$ cat config.mk
export PLATFORM = ihp-sg13g2
export DESIGN_NAME = pipe_hazard_ctrl
export DESIGN_NICKNAME = d
export VERILOG_FILES = /design/src/rtl/pipe_hazard_ctrl.sv
export SDC_FILE = /design/constraint.sdc
export NUM_CORES = 1
export LEC_CHECK = 0
export ABC_AREA = 1
export BUFFER_PORTS_ARGS = -buffer_cell sg13g2_buf_2
export CAP_MARGIN = 10
export CORE_MARGIN = 35
export CORE_UTILIZATION = 49
export CTS_CLUSTER_DIAMETER = 200
export DETAILED_ROUTE_END_ITERATION = 8
export GPL_TIMING_DRIVEN = 0
export PLACE_DENSITY = 0.88
export SETUP_SLACK_MARGIN = 0.02
export SYNTH_ARGS = -nofsm -noshare
export SYNTH_HDL_FRONTEND = slang
export SYNTH_SLANG_ARGS = --single-unit
$ cat constraint.sdc
create_clock -name clock -period 1.7 [get_ports clock]
set_clock_uncertainty 0.2 [all_clocks]
set_input_delay 0.17 -clock clock [delete_from_list [all_inputs] [get_ports clock]]
set_output_delay 0.17 -clock clock [all_outputs]
set_load 0.02 [all_outputs]
$ cat src/rtl/pipe_hazard_ctrl.sv
// Hazard and sequencing controller for the ID/EX stage register: load-use
// stall, branch flush, operand forwarding selects and a saturating stall counter.
module pipe_hazard_ctrl #(
    parameter int FLUSH_CYCLES = 2,
    parameter int STALL_CNT_W  = 16
) (
    input  logic                   clock,
    input  logic                   reset,
    input  logic                   id_valid,
    input  logic [2:0]             id_rs,
    input  logic [2:0]             id_rd,
    input  logic                   id_reg_write,
    input  logic                   id_load,
    input  logic                   branch_taken,
    output logic                   ifid_hold,
    output logic                   idex_enable,
    output logic                   idex_clear,
    output logic [1:0]             fwd_rs_sel,
    output logic [1:0]             fwd_rd_sel,
    output logic [STALL_CNT_W-1:0] stall_count
);

    typedef enum logic [0:0] {
        ST_RUN   = 1'b0,
        ST_FLUSH = 1'b1
    } state_t;

    typedef struct packed {
        logic       valid;
        logic [2:0] rd;
        logic       reg_write;
        logic       load;
    } trk_t;

    localparam logic [2:0] FLUSH_RELOAD = 3'(FLUSH_CYCLES - 1);
    localparam trk_t       TRK_NONE     = '{valid: 1'b0, rd: 3'd0, reg_write: 1'b0, load: 1'b0};

    localparam logic [1:0] SEL_RF  = 2'b00;
    localparam logic [1:0] SEL_EX  = 2'b01;
    localparam logic [1:0] SEL_MEM = 2'b10;

    state_t                 state_q, state_d;
    logic [2:0]             flush_cnt_q, flush_cnt_d;
    trk_t                   ex_q, ex_d;
    trk_t                   mem_q, mem_d;
    logic [STALL_CNT_W-1:0] stall_count_q, stall_count_d;

    logic load_use_s;
    logic issue_s;
    logic hold_s;
    logic clear_s;

    // A load in EX cannot feed EX next cycle; only the MEM-stage copy is usable.
    function automatic logic [1:0] fwd_sel(input logic [2:0] opnd, input trk_t ex, input trk_t mem);
        logic [1:0] sel;
        if (ex.valid && ex.reg_write && !ex.load && (ex.rd == opnd)) begin
            sel = SEL_EX;
        end else if (mem.valid && mem.reg_write && (mem.rd == opnd)) begin
            sel = SEL_MEM;
        end else begin
            sel = SEL_RF;
        end
        return sel;
    endfunction

    // Hazard detection, sequencing FSM next state, tracking and counter updates.
    always_comb begin
        load_use_s    = id_valid & ex_q.valid & ex_q.reg_write & ex_q.load &
                        ((ex_q.rd == id_rs) | (ex_q.rd == id_rd));
        hold_s        = 1'b0;
        clear_s       = 1'b0;
        state_d       = state_q;
        flush_cnt_d   = flush_cnt_q;

        case (state_q)
            ST_RUN: begin
                if (branch_taken) begin
                    clear_s     = 1'b1;
                    state_d     = ST_FLUSH;
                    flush_cnt_d = FLUSH_RELOAD;
                end else if (load_use_s) begin
                    hold_s  = 1'b1;
                    clear_s = 1'b1;
                end else begin
                    clear_s = 1'b0;
                end
            end
            ST_FLUSH: begin
                clear_s = 1'b1;
                if (branch_taken) begin
                    flush_cnt_d = FLUSH_RELOAD;
                end else if (flush_cnt_q == 3'd0) begin
                    state_d = ST_RUN;
                end else begin
                    flush_cnt_d = flush_cnt_q - 3'd1;
                end
            end
            default: begin
                clear_s     = 1'b1;
                state_d     = ST_RUN;
                flush_cnt_d = 3'd0;
            end
        endcase

        issue_s = id_valid & ~load_use_s & (state_q == ST_RUN) & ~branch_taken;

        if (issue_s) begin
            ex_d = '{valid: 1'b1, rd: id_rd, reg_write: id_reg_write, load: id_load};
        end else begin
            ex_d = TRK_NONE;
        end
        mem_d = ex_q;

        if (hold_s && (stall_count_q != {STALL_CNT_W{1'b1}})) begin
            stall_count_d = stall_count_q + STALL_CNT_W'(1);
        end else begin
            stall_count_d = stall_count_q;
        end
    end

    // State, tracking entries and stall counter.
    always_ff @(posedge clock or negedge reset) begin
        if (!reset) begin
            state_q       <= ST_RUN;
            flush_cnt_q   <= 3'd0;
            ex_q          <= TRK_NONE;
            mem_q         <= TRK_NONE;
            stall_count_q <= '0;
        end else begin
            state_q       <= state_d;
            flush_cnt_q   <= flush_cnt_d;
            ex_q          <= ex_d;
            mem_q         <= mem_d;
            stall_count_q <= stall_count_d;
        end
    end

    assign ifid_hold   = hold_s;
    assign idex_enable = 1'b1;
    assign idex_clear  = clear_s;
    assign fwd_rs_sel  = fwd_sel(id_rs, ex_q, mem_q);
    assign fwd_rd_sel  = fwd_sel(id_rd, ex_q, mem_q);
    assign stall_count = stall_count_q;

endmodule
==> metrics, run 1 <==
largest net degree at the start of global routing=9; Worst-Margin Slew=between 0.2 and 0.25 ns; most used flip-flop cell after synthesis=dfrbpq_1; WHS=between 0.01 and 0.015 ns; endpoints failing hold=0; setup ws final=-0.0972 ns; GP Congestion=approximately 0.51; vias=~1500; endpoints failing setup=15; RSZ-0062 raised after global routing=true; drt initial violations=86; Net Sw Power=~0.00026 W; DP Wirelength=about 4300 um; WL final=6790 um; Critical Path Start Type=register; placed inst area=around 3200 um^2; routed wire length per instance=roughly 26 um; status=finished with violations; Max Clk Rate=around 560 MHz; Leak=127 nW; DRT Pass-1 Iters=4; Buffers on Ports=33; Synth top area share=between 50% and 60%; post-synth cell types=21; Worst R2R End=stall_count[10]; Worst Hold Path EP=mem_q[1]; critical path class=reg2reg; ratio of cells with drive above 1 in the final layout=about a third; reg-to-reg startpoint=stall_count[0]; Seq pwr share=about 67%; Synth Instances=174; DRT antenna net count=0; hold wc startpoint=ex_q[1]; full die area=between 20000 and 25000 um^2; failing checks=setup timing; grt Metal3 use=between 6 and 7%; Core ar.=between 5000 and 6000 um^2; Seq cells post-synth=31; most frequent cell after synthesis=nand2_1; Max-Cap Viols=0; Worst R2R Setup Slack=-0.1 ns; Area contributors post-synth=dfrbpq_1, nand2_1, xnor2_1; nets=about 270; Most Used Layer, Global Route=Metal2; row count=19; worst min-delay path class=reg2reg; CTS max path bufs=2; Area growth syn-to-layout=36.3%; initial core utilization=a little over half; Internal=0.00131 W; CTS Buf Count=9; number of global-route vias before repair=1459; CTS Root Cell=buf_4; Worst slew margin=just over 90%; Reg2Reg Depth=14; Metal2 Use GR=11.4%; sequential fraction of the synthesis area=53.4%; Final period util=106%; clk slew on worst S/H paths=~0.04 ns; CTS tree=done; worst-path maximum fanout=3; max-fanout violation count=0; grt ovf=0; H-tree levels=3; All-Layer GR Usage=under 10%; Die H=between 100 and 150 um; ANT cells=0; Post-route DRC=0; Mapped Area=around 2800 um^2; synth cell count leaders=nand2_1, dfrbpq_1, nand3_1; PwrDens=between 400 and 500 nW/um^2; syn_nets=between 150 and 200; Setup crit end kind=register; tap cells=0; Metal4 Usage GRT=less than 1%; Final Cell Area=3880 um^2; Clock power frac=approximately a quarter; max-slew violation count=0; CP required=approximately 1.6 ns; WP data arrival=between 1.5 and 2 ns; clock tree sinks=31; # IOs=35; hold depth=0; fin crit period=roughly 1.8 ns; Chip Width=between 100 and 150 um; worst skew pair latency=0.21 ns; initial antenna violation count=0; first-pass GRT wire length=just over 10000 um; Worst VDD drop=~0.0049 V; Switching Fraction=16.3%; Logic pwr share=under 10%; YS warnings=1; Avg Vias per Cell=about 5.6; synthesized area per cell=around 16 um^2; cell taking the most area after synthesis=dfrbpq_1
==> layer usage <==
| metal | routed length, um | vias to the layer above |
|---|---|---|
| Metal4 | 476 | 6 |
| Metal1 | - | 752 |
| Metal2 | 3810 | 662 |
| Metal3 | 2490 | 60 |
| Metal5 | 17 | - |
==> repair_timing <==
action	in CTS	in global routing
hold buffers	8	0
endpoints found under the setup margin	17	17
gates resized for setup	22	18
pin swaps	12	10
setup buffers	25	6
endpoints found under the hold margin	8	0
==> power groups by stage <==
stage	clock network [W]	logic [W]	registers (W)
floorplan	0	0.0000558	0.00105
global placement	0	0.0000873	0.00106
detailed placement	0	0.0000931	0.00106
CTS	0.000408	0.000107	0.00105
global route	0.000438	0.000122	0.00105
finish	0.000404	0.000110	0.00105
==> layout by cell type (no fill, tap or decap), types with 2 or more instances in the layout <==
cell	synthesis	routed
nor3_1	4	2
nand2_1	40	27
dfrbpq_2	0	6
nand3_1	21	21
xor2_1	5	5
inv_2	0	2
inv_1	16	15
a21oi_1	4	4
buf_8	1	5
o21ai_1	5	5
nor2b_1	10	10
dfrbpq_1	31	25
xnor2_1	15	15
buf_2	0	35
nor2_1	5	5
buf_4	2	12
buf_1	2	32
dlygate4sd3_1	0	8
nand4_1	2	2
nand2_2	3	16
nor3_2	3	5
nor4_1	2	2
==> cells by family (layout without fill, tap and decap cells) <==
group	after synthesis	count (layout)	share of synthesized area, %
and+or+nand+nor	92	92	27.9
AOI/OAI and AO/OA	9	9	2.87
buffers and inverters	21	110	5.42
other	1	1	0.255
DFF	31	31	53.4
xor gates and xnor gates	20	20	10.2
==> worst max-delay path, stage by stage, from the launching register on <==
cell and delay (ns):
dfrbpq_2 0.19, nand2_2 0.07, nor3_2 0.12, nand4_1 0.11, buf_2 0.11, nor3_2 0.11, nand3_1 0.17, nor3_2 0.11
nand3_1 0.09, buf_4 0.10, nand2_2 0.04, buf_2 0.10, buf_8 0.08, nand2_2 0.04, nand2_1 0.03
==> state kept, by name, indices dropped and copies added (netlist names) <==
| name | cells |
|---|---|
| stall_count | 16 |
| state_q | 1 |
| ex_q | 6 |
| mem_q | 5 |
| flush_cnt_q | 3 |
==> worst max path at each step <==
| stage | startpoint | to | slack (ns) | cells past startpoint |
|---|---|---|---|---|
| 2_1_floorplan | stall_count[0] | stall_count[4] | -0.15 | 12 |
| 3_3_place_gp | stall_count[0] | stall_count[6] | -0.30 | 12 |
| 3_5_place_dp | stall_count[0] | stall_count[5] | -0.58 | 13 |
| 4_1_cts | stall_count[1] | stall_count[4] | 0.003 | 13 |
| 5_1_grt | stall_count[0] | stall_count[9] | -0.20 | 14 |
| 6_report | stall_count[0] | stall_count[10] | -0.1 | 14 |
==> per-stage QoR <==
step                util, %  worst slack [ns]  setup TNS [ns]  total power (W)  cells
detailed placement     59.0            -0.581           -6.87          0.00115    216
CTS                    69.5           0.00252               0          0.00156    261
global route           71.2            -0.201           -2.86          0.00161    263
finish                 71.2           -0.0972           -1.21          0.00156    263
global placement       57.8            -0.296           -4.01          0.00114    207
floorplan                 -            -0.153           -1.80          0.00111    174
==> cell type report <==
class	count	area [um^2]
clock inverter	1	5.44
fill	243	1570
inverter	16	90.7
sequential	31	1530
timing repair buffer	74	782
multi-input combinational	121	1230
clock buffer	14	167
buffer	5	68.9
tie	1	7.26
No activity file was read; power rests on OpenSTA's default activity.
==> run 2, diff against run 1 <==
--- a/config.mk
+++ b/config.mk
@@ -13,6 +13,7 @@
 export CTS_CLUSTER_DIAMETER = 200
 export DETAILED_ROUTE_END_ITERATION = 8
 export GPL_TIMING_DRIVEN = 0
+export HOLD_SLACK_MARGIN = 0.02
 export PLACE_DENSITY = 0.88
 export SETUP_SLACK_MARGIN = 0.02
 export SYNTH_ARGS = -nofsm -noshare
==> run 2 against run 1 <==
The flow still finishes with violations (setup timing). Critical path type unchanged. Die area stayed put. First-iteration DRC count is 51% higher. Count of clock-buffer cells in the layout unchanged. Sequential power about the same. Global-route usage about the same. Critical path depth shrank 1. Sequential share of layout area fell by 0.77 points. Non-clock buffer count grew 8. Core utilization grew 1.5 points. Combinational power grew 5%. Final area up 2.1%. Routed wire length is 5.5% higher.
==> metrics, run 2 (synthesis gave the netlist of run 1 again) <==
status=finished with violations; failing checks=setup timing; Non-Filler Instances=271 (+3.0%); clock tree sinks=31 (unchanged); Seq pwr share=66.3% (-0.8 points); RSZ-0062 raised after global routing=true; Critical Path Start Type=register; endpoints failing hold=0 (unchanged); DP Wirelength=4270 um (unchanged); Placed Instances=216 (unchanged); critical path class=reg2reg; Leak=126 nW (-0.79%); Internal=0.00131 W (+0.34%); Avg Vias per Cell=5.61 (-0.26%); initial antenna violation count=0 (unchanged); placed inst area=3210 um^2 (unchanged); max-fanout violation count=0 (unchanged); worst-path maximum fanout=8 (+5); Chip Width=146 um (unchanged); nets=279 (+3.0%); ratio of cells with drive above 1 in the final layout=30.3% (-1.3 points); reg-to-reg startpoint=stall_count[1]; CTS Root Cell=buf_4; worst min-delay path class=reg2reg; Max Clk Rate=548 MHz (-1.6%); H-tree levels=3 (unchanged); max-slew violation count=0 (unchanged); Clock power frac=26.3% (+0.4 points); FF+latch area=1530 um^2 (+0.12%); first-pass GRT wire length=9970 um (-1.4%); Final period util=107% (+1.7 points); Logic pwr share=7.4% (+0.3 points); CP required=1.60 ns (about the same); CTS max path bufs=2 (unchanged); setup ws final=-0.126 ns (-0.0287 ns); Die H=146 um (unchanged); # IOs=35 (unchanged); Area growth syn-to-layout=39.2%; cell mode on critical path=nor3_2; Pwr Total=0.00158 W (+1.1%); ANT cells=0 (unchanged); hold wc startpoint=ex_q[4]; worst skew pair latency=0.22 ns (about the same); Net Sw Power=0.000269 W (+5.1%); Core ar.=5450 um^2 (unchanged); Worst VDD drop=0.00543 V (+11%); initial core utilization=52.2% (unchanged); drt initial violations=130 (+51%); vias=1521 (+2.8%); Final Cell Area=3960 um^2 (+2.1%); fin crit period=1.83 ns (+0.0287 ns); CTS tree=done; WP data arrival=1.72 ns (+0.03 ns); WL final=7160 um (+5.5%); DRT antenna net count=0 (unchanged); setup_tns=-1.50 ns (-0.288 ns); PwrDens=400 nW/um^2 (-0.97%); commonest cells after routing, fill and taps aside=buf_1, buf_2, nand2_1; All-Layer GR Usage=4.25% (-0.045 points); number of global-route vias before repair=1451 (-0.55%); Max-Cap Viols=0 (unchanged); Setup crit end kind=register; routed wire length per instance=26.4 um (+2.4%); GP Congestion=0.513 (unchanged); Post-route DRC=0 (unchanged); Multi-input gate area=1220 um^2 (-0.30%); Worst slew margin=90.3% (-0.66 points); grt ovf=0 (unchanged); crit path from=stall_count[1]; Buffers on Ports=33 (unchanged); fillers=232 (-4.5%); full die area=21400 um^2 (unchanged); slowest stage delay, CP=0.20 ns (about the same); slowest cell on the critical path=dfrbpq_2; endpoints failing setup=15 (unchanged); most common cell after layout, fill and taps aside=buf_1; Worst R2R Setup Slack=-0.13 ns (-0.03 ns); DRT Pass-1 Iters=4 (unchanged); clk slew on worst S/H paths=0.04 ns (about the same); Switching Fraction=17.0% (+0.64 points); worst path cell trace=nand2_2 > nor3_2 > nand4_1 > nor3_2 > nand3_1 > nor3_2 > nand3_1 > buf_4 > nand2_2 > buf_8 > buf_16 > nand2_1 > nand2_1; row count=19 (unchanged); tap cells=0 (unchanged); largest net degree at the start of global routing=9 (unchanged); max reg flops=16 (unchanged); CTS Buf Count=9 (unchanged); Worst-Margin Slew=0.242 ns (+0.0166 ns)
run 2: cell count changes in the layout (fill, tap and decap cells not counted), sizes merged:
cell / delta
buf: +6
dlygate4sd3: +2
run 2: layout make-up:
type	count	area share [%]
Sequential cell	31	38.7
Clock buffer	14	4.22
Multi-Input combinational cell	121	30.9
Buffer	5	1.74
Clock inverter	1	0.137
Tie cell	1	0.183
Timing Repair Buffer	82	21.9
Inverter	16	2.29
run 2: worst paths after layout:
kind	end	cells past startpoint
max in group asynchronous	ex_q[3]	4
max reg2reg	stall_count[12]	13
min in group asynchronous	mem_q[3]	2
min reg2reg	mem_q[4]	0
max	stall_count[12]	13
min	mem_q[4]	0
run 2: power by group through the flow:
stage / clock [W] / sequential, W / combinational [W]
5_1_grt: 0.000447 / 0.00105 / 0.000126
3_5_place_dp: 0 / 0.00106 / 0.0000931
4_1_cts: 0.000408 / 0.00105 / 0.000112
3_3_place_gp: 0 / 0.00106 / 0.0000873
2_1_floorplan: 0 / 0.00105 / 0.0000558
6_report: 0.000416 / 0.00105 / 0.000116
run 2: what timing repair did:
item,CTS,global route
setup buffers,25,12
setup endpoints to repair,17,17
endpoints found under the hold margin,12,0
gates resized for setup,22,19
pin swaps,12,11
hold buffers,10,0
run 2: metrics by stage:
stage | util, % | hold WS [ns] | setup WS [ns]
final | 72.7 | 0.0329 | -0.126
after global routing | 72.7 | 0.0348 | -0.220
after floorplan | - | -0.00689 | -0.153
after CTS | 70.1 | 0.0319 | 0.00252
after detailed placement | 59.0 | -0.00530 | -0.581
after global placement | 57.8 | -0.00512 | -0.296
run 2: worst max-delay path: cells and delay by family, from the launching register on:
kind | cells | cell delay [ns]
buffers and inverters | 3 | 0.26
flip-flops | 1 | 0.20
AND/OR/NAND/NOR | 10 | 1.05
run 2: routing by layer:
metal   global-route usage, %  vias to the layer above  wire [um]
Metal1                      -                      769          -
Metal2                   11.6                      711       4260
Metal3                   6.00                       41       2620
Metal4                      0                        0        286
Metal5                      0                        -          0
==> run 3, diff against run 2 <==
==> constraint.sdc (replaced) <==
create_clock -name clock -period 1.7 [get_ports clock]
set_clock_uncertainty 0.2 [all_clocks]
set_input_delay 0.17 -clock clock [delete_from_list [all_inputs] [get_ports clock]]
set_output_delay 0.17 -clock clock [all_outputs]
set_load 0.01 [all_outputs]
==> run 3 against run 2 <==
Register-to-register slack better by 0.09 ns. Power shrank 0.82%. Combinational power hardly changed. Non-clock buffer count is 5 lower. Flip-flop and latch count did not move. The run still ends with setup timing unresolved. Count of clock-buffer cells in the layout is 1 lower. Sequential share of layout area is 0.49 points higher. Global-route usage shrank 0.077 points. Via count is 3.6% lower.
==> metrics, run 3 (synthesis gave the netlist of run 1 again) <==
Max-Cap Viols=0 (unchanged); CTS tree=done; fin crit period=1.73 ns (-0.0927 ns); CTS Root Cell=buf_4; All-Layer GR Usage=4.17% (-0.077 points); Logic pwr share=7.4% (about the same); reg-to-reg startpoint=stall_count[0]; commonest cells after routing, fill and taps aside=buf_2, buf_1, nand2_1; CTS max path bufs=2 (unchanged); Worst Hold Path EP=mem_q[3]; Core ar.=5450 um^2 (unchanged); endpoints failing hold=0 (unchanged); clock tree sinks=31 (unchanged); max-fanout violation count=0 (unchanged); Seq pwr share=66.8% (+0.5 points); initial antenna violation count=0 (unchanged); endpoints failing setup=12 (-3); Worst-Margin Slew=0.236 ns (-0.00575 ns); Die H=146 um (unchanged); DRT Pass-1 Iters=4 (unchanged); drt initial violations=68 (-48%); Clock power frac=25.7% (-0.6 points); CP required=1.59 ns (about the same); Chip Width=146 um (unchanged); CTS Buf Count=9 (unchanged); ratio of cells with drive above 1 in the final layout=30.6% (+0.31 points); Reg2Reg Depth=15 (+2); H-tree levels=3 (unchanged); worst skew pair latency=0.22 ns (about the same); Avg Vias per Cell=5.54 (-1.4%); Internal=0.00131 W (-0.57%); Setup crit end kind=register; nets=274 (-1.8%); RSZ-0062 raised after global routing=true; tap cells=0 (unchanged); Buffers on Ports=33 (unchanged); hold depth=0 (unchanged); ANT cells=0 (unchanged); max-slew violation count=0 (unchanged); GP Congestion=0.506 (-1.5%); Util after Layout=71.7% (-1.0 points); WL final=6630 um (-7.4%); most common cell after layout, fill and taps aside=buf_2; Area growth syn-to-layout=37.2%; failing checks=setup timing; Net Sw Power=0.000263 W (-2.1%); full die area=21400 um^2 (unchanged); hold wc startpoint=ex_q[3]; # IOs=35 (unchanged); vias=1467 (-3.6%); Worst R2R Setup Slack=-0.03 ns (+0.09 ns); WHS=0.0388 ns (+0.00590 ns); Leak=126 nW (+0.23%); max reg flops=16 (unchanged); first-pass GRT wire length=10000 um (+0.50%); Worst R2R End=stall_count[5]; routed wire length per instance=25.0 um (-5.3%); Post-route DRC=0 (unchanged); status=finished with violations; DP Wirelength=4410 um (+3.4%); largest net degree at the start of global routing=9 (unchanged); worst-path maximum fanout=8 (unchanged); setup ws final=-0.0331 ns (+0.0927 ns); row count=19 (unchanged); WP data arrival=1.63 ns (-0.09 ns); Max Clk Rate=577 MHz (+5.3%); PwrDens=402 nW/um^2 (+0.56%); clk slew on worst S/H paths=0.04 ns (about the same); initial core utilization=52.2% (unchanged); number of global-route vias before repair=1488 (+2.5%); DRT antenna net count=0 (unchanged); Critical Path Start Type=register; grt ovf=0 (unchanged); fillers=241 (+3.9%); critical path class=reg2reg; Worst slew margin=90.6% (+0.23 points); Worst VDD drop=0.00315 V (-42%); Final period util=102% (-5.5 points); worst min-delay path class=reg2reg; Switching Fraction=16.8% (-0.21 points)
## run 3: changes by cell type in the layout (fill, tap and decap cells not counted), sizes merged
cell / change
buf: -6
## run 3: repair_timing
| action | in CTS | in global routing |
|---|---|---|
| pin swaps | 10 | 13 |
| endpoints found under the hold margin | 11 | 0 |
| endpoints found under the setup margin | 17 | 17 |
| gates resized for setup | 22 | 13 |
| setup buffers | 31 | 5 |
| hold buffers | 10 | 0 |
## run 3: layer usage
layer	wire [um]	up-vias	track usage (%)
Metal5	0	-	0
Metal4	135	0	0
Metal3	2580	32	5.89
Metal2	3920	675	11.4
Metal1	-	760	-
## run 3: layout make-up
cell class	count	area (um^2)	share of cell area, %
Sequential cell	31	1530	39.2
Multi-Input combinational cell	121	1220	31.1
Buffer	5	74.4	1.91
Tie cell	1	7.26	0.186
Clock inverter	1	5.44	0.139
Clock buffer	13	160	4.09
Inverter	16	88.9	2.28
Timing Repair Buffer	77	824	21.1
## run 3: how the worst max path moves through the flow
stage / start / endpoint / slack (ns) / cells past startpoint
floorplan: stall_count[0] / stall_count[4] / -0.08 / 12
global placement: stall_count[0] / stall_count[6] / -0.26 / 12
detailed placement: stall_count[0] / stall_count[8] / -0.57 / 13
CTS: stall_count[1] / stall_count[6] / -0.08 / 15
global route: stall_count[0] / stall_count[4] / -0.11 / 15
finish: stall_count[0] / stall_count[5] / -0.03 / 15
## run 3: power by group through the flow
stage	logic [W]	registers (W)	clock network, W
after floorplan	0.0000535	0.00105	0
after global placement	0.0000847	0.00106	0
after detailed placement	0.0000923	0.00106	0
after CTS	0.000110	0.00105	0.000405
after global routing	0.000127	0.00105	0.000431
final	0.000117	0.00105	0.000404
## run 3: per-stage QoR
step	instance area (um^2)	TNS, ns	setup WS, ns	total power [W]	std cells
after floorplan	2850	-0.834	-0.0840	0.00111	174
after global placement	3150	-3.43	-0.260	0.00114	207
after detailed placement	3220	-7.03	-0.569	0.00115	216
after CTS	3860	-0.990	-0.0845	0.00156	267
after global routing	3900	-1.59	-0.113	0.00161	265
final	3900	-0.255	-0.0331	0.00157	265
## run 3: worst max-delay path, cell delays in order, from the launching register on
cell and delay [ns]:
dfrbpq_2 0.20, nand2_2 0.07, nor3_2 0.12, nand4_1 0.10, buf_2 0.11, nor3_2 0.09, nand3_1 0.10, buf_4 0.10
nor3_2 0.07, nand3_1 0.08, buf_4 0.10, nand2_2 0.04, buf_8 0.08, buf_16 0.07, nand2_2 0.04, nand2_2 0.03
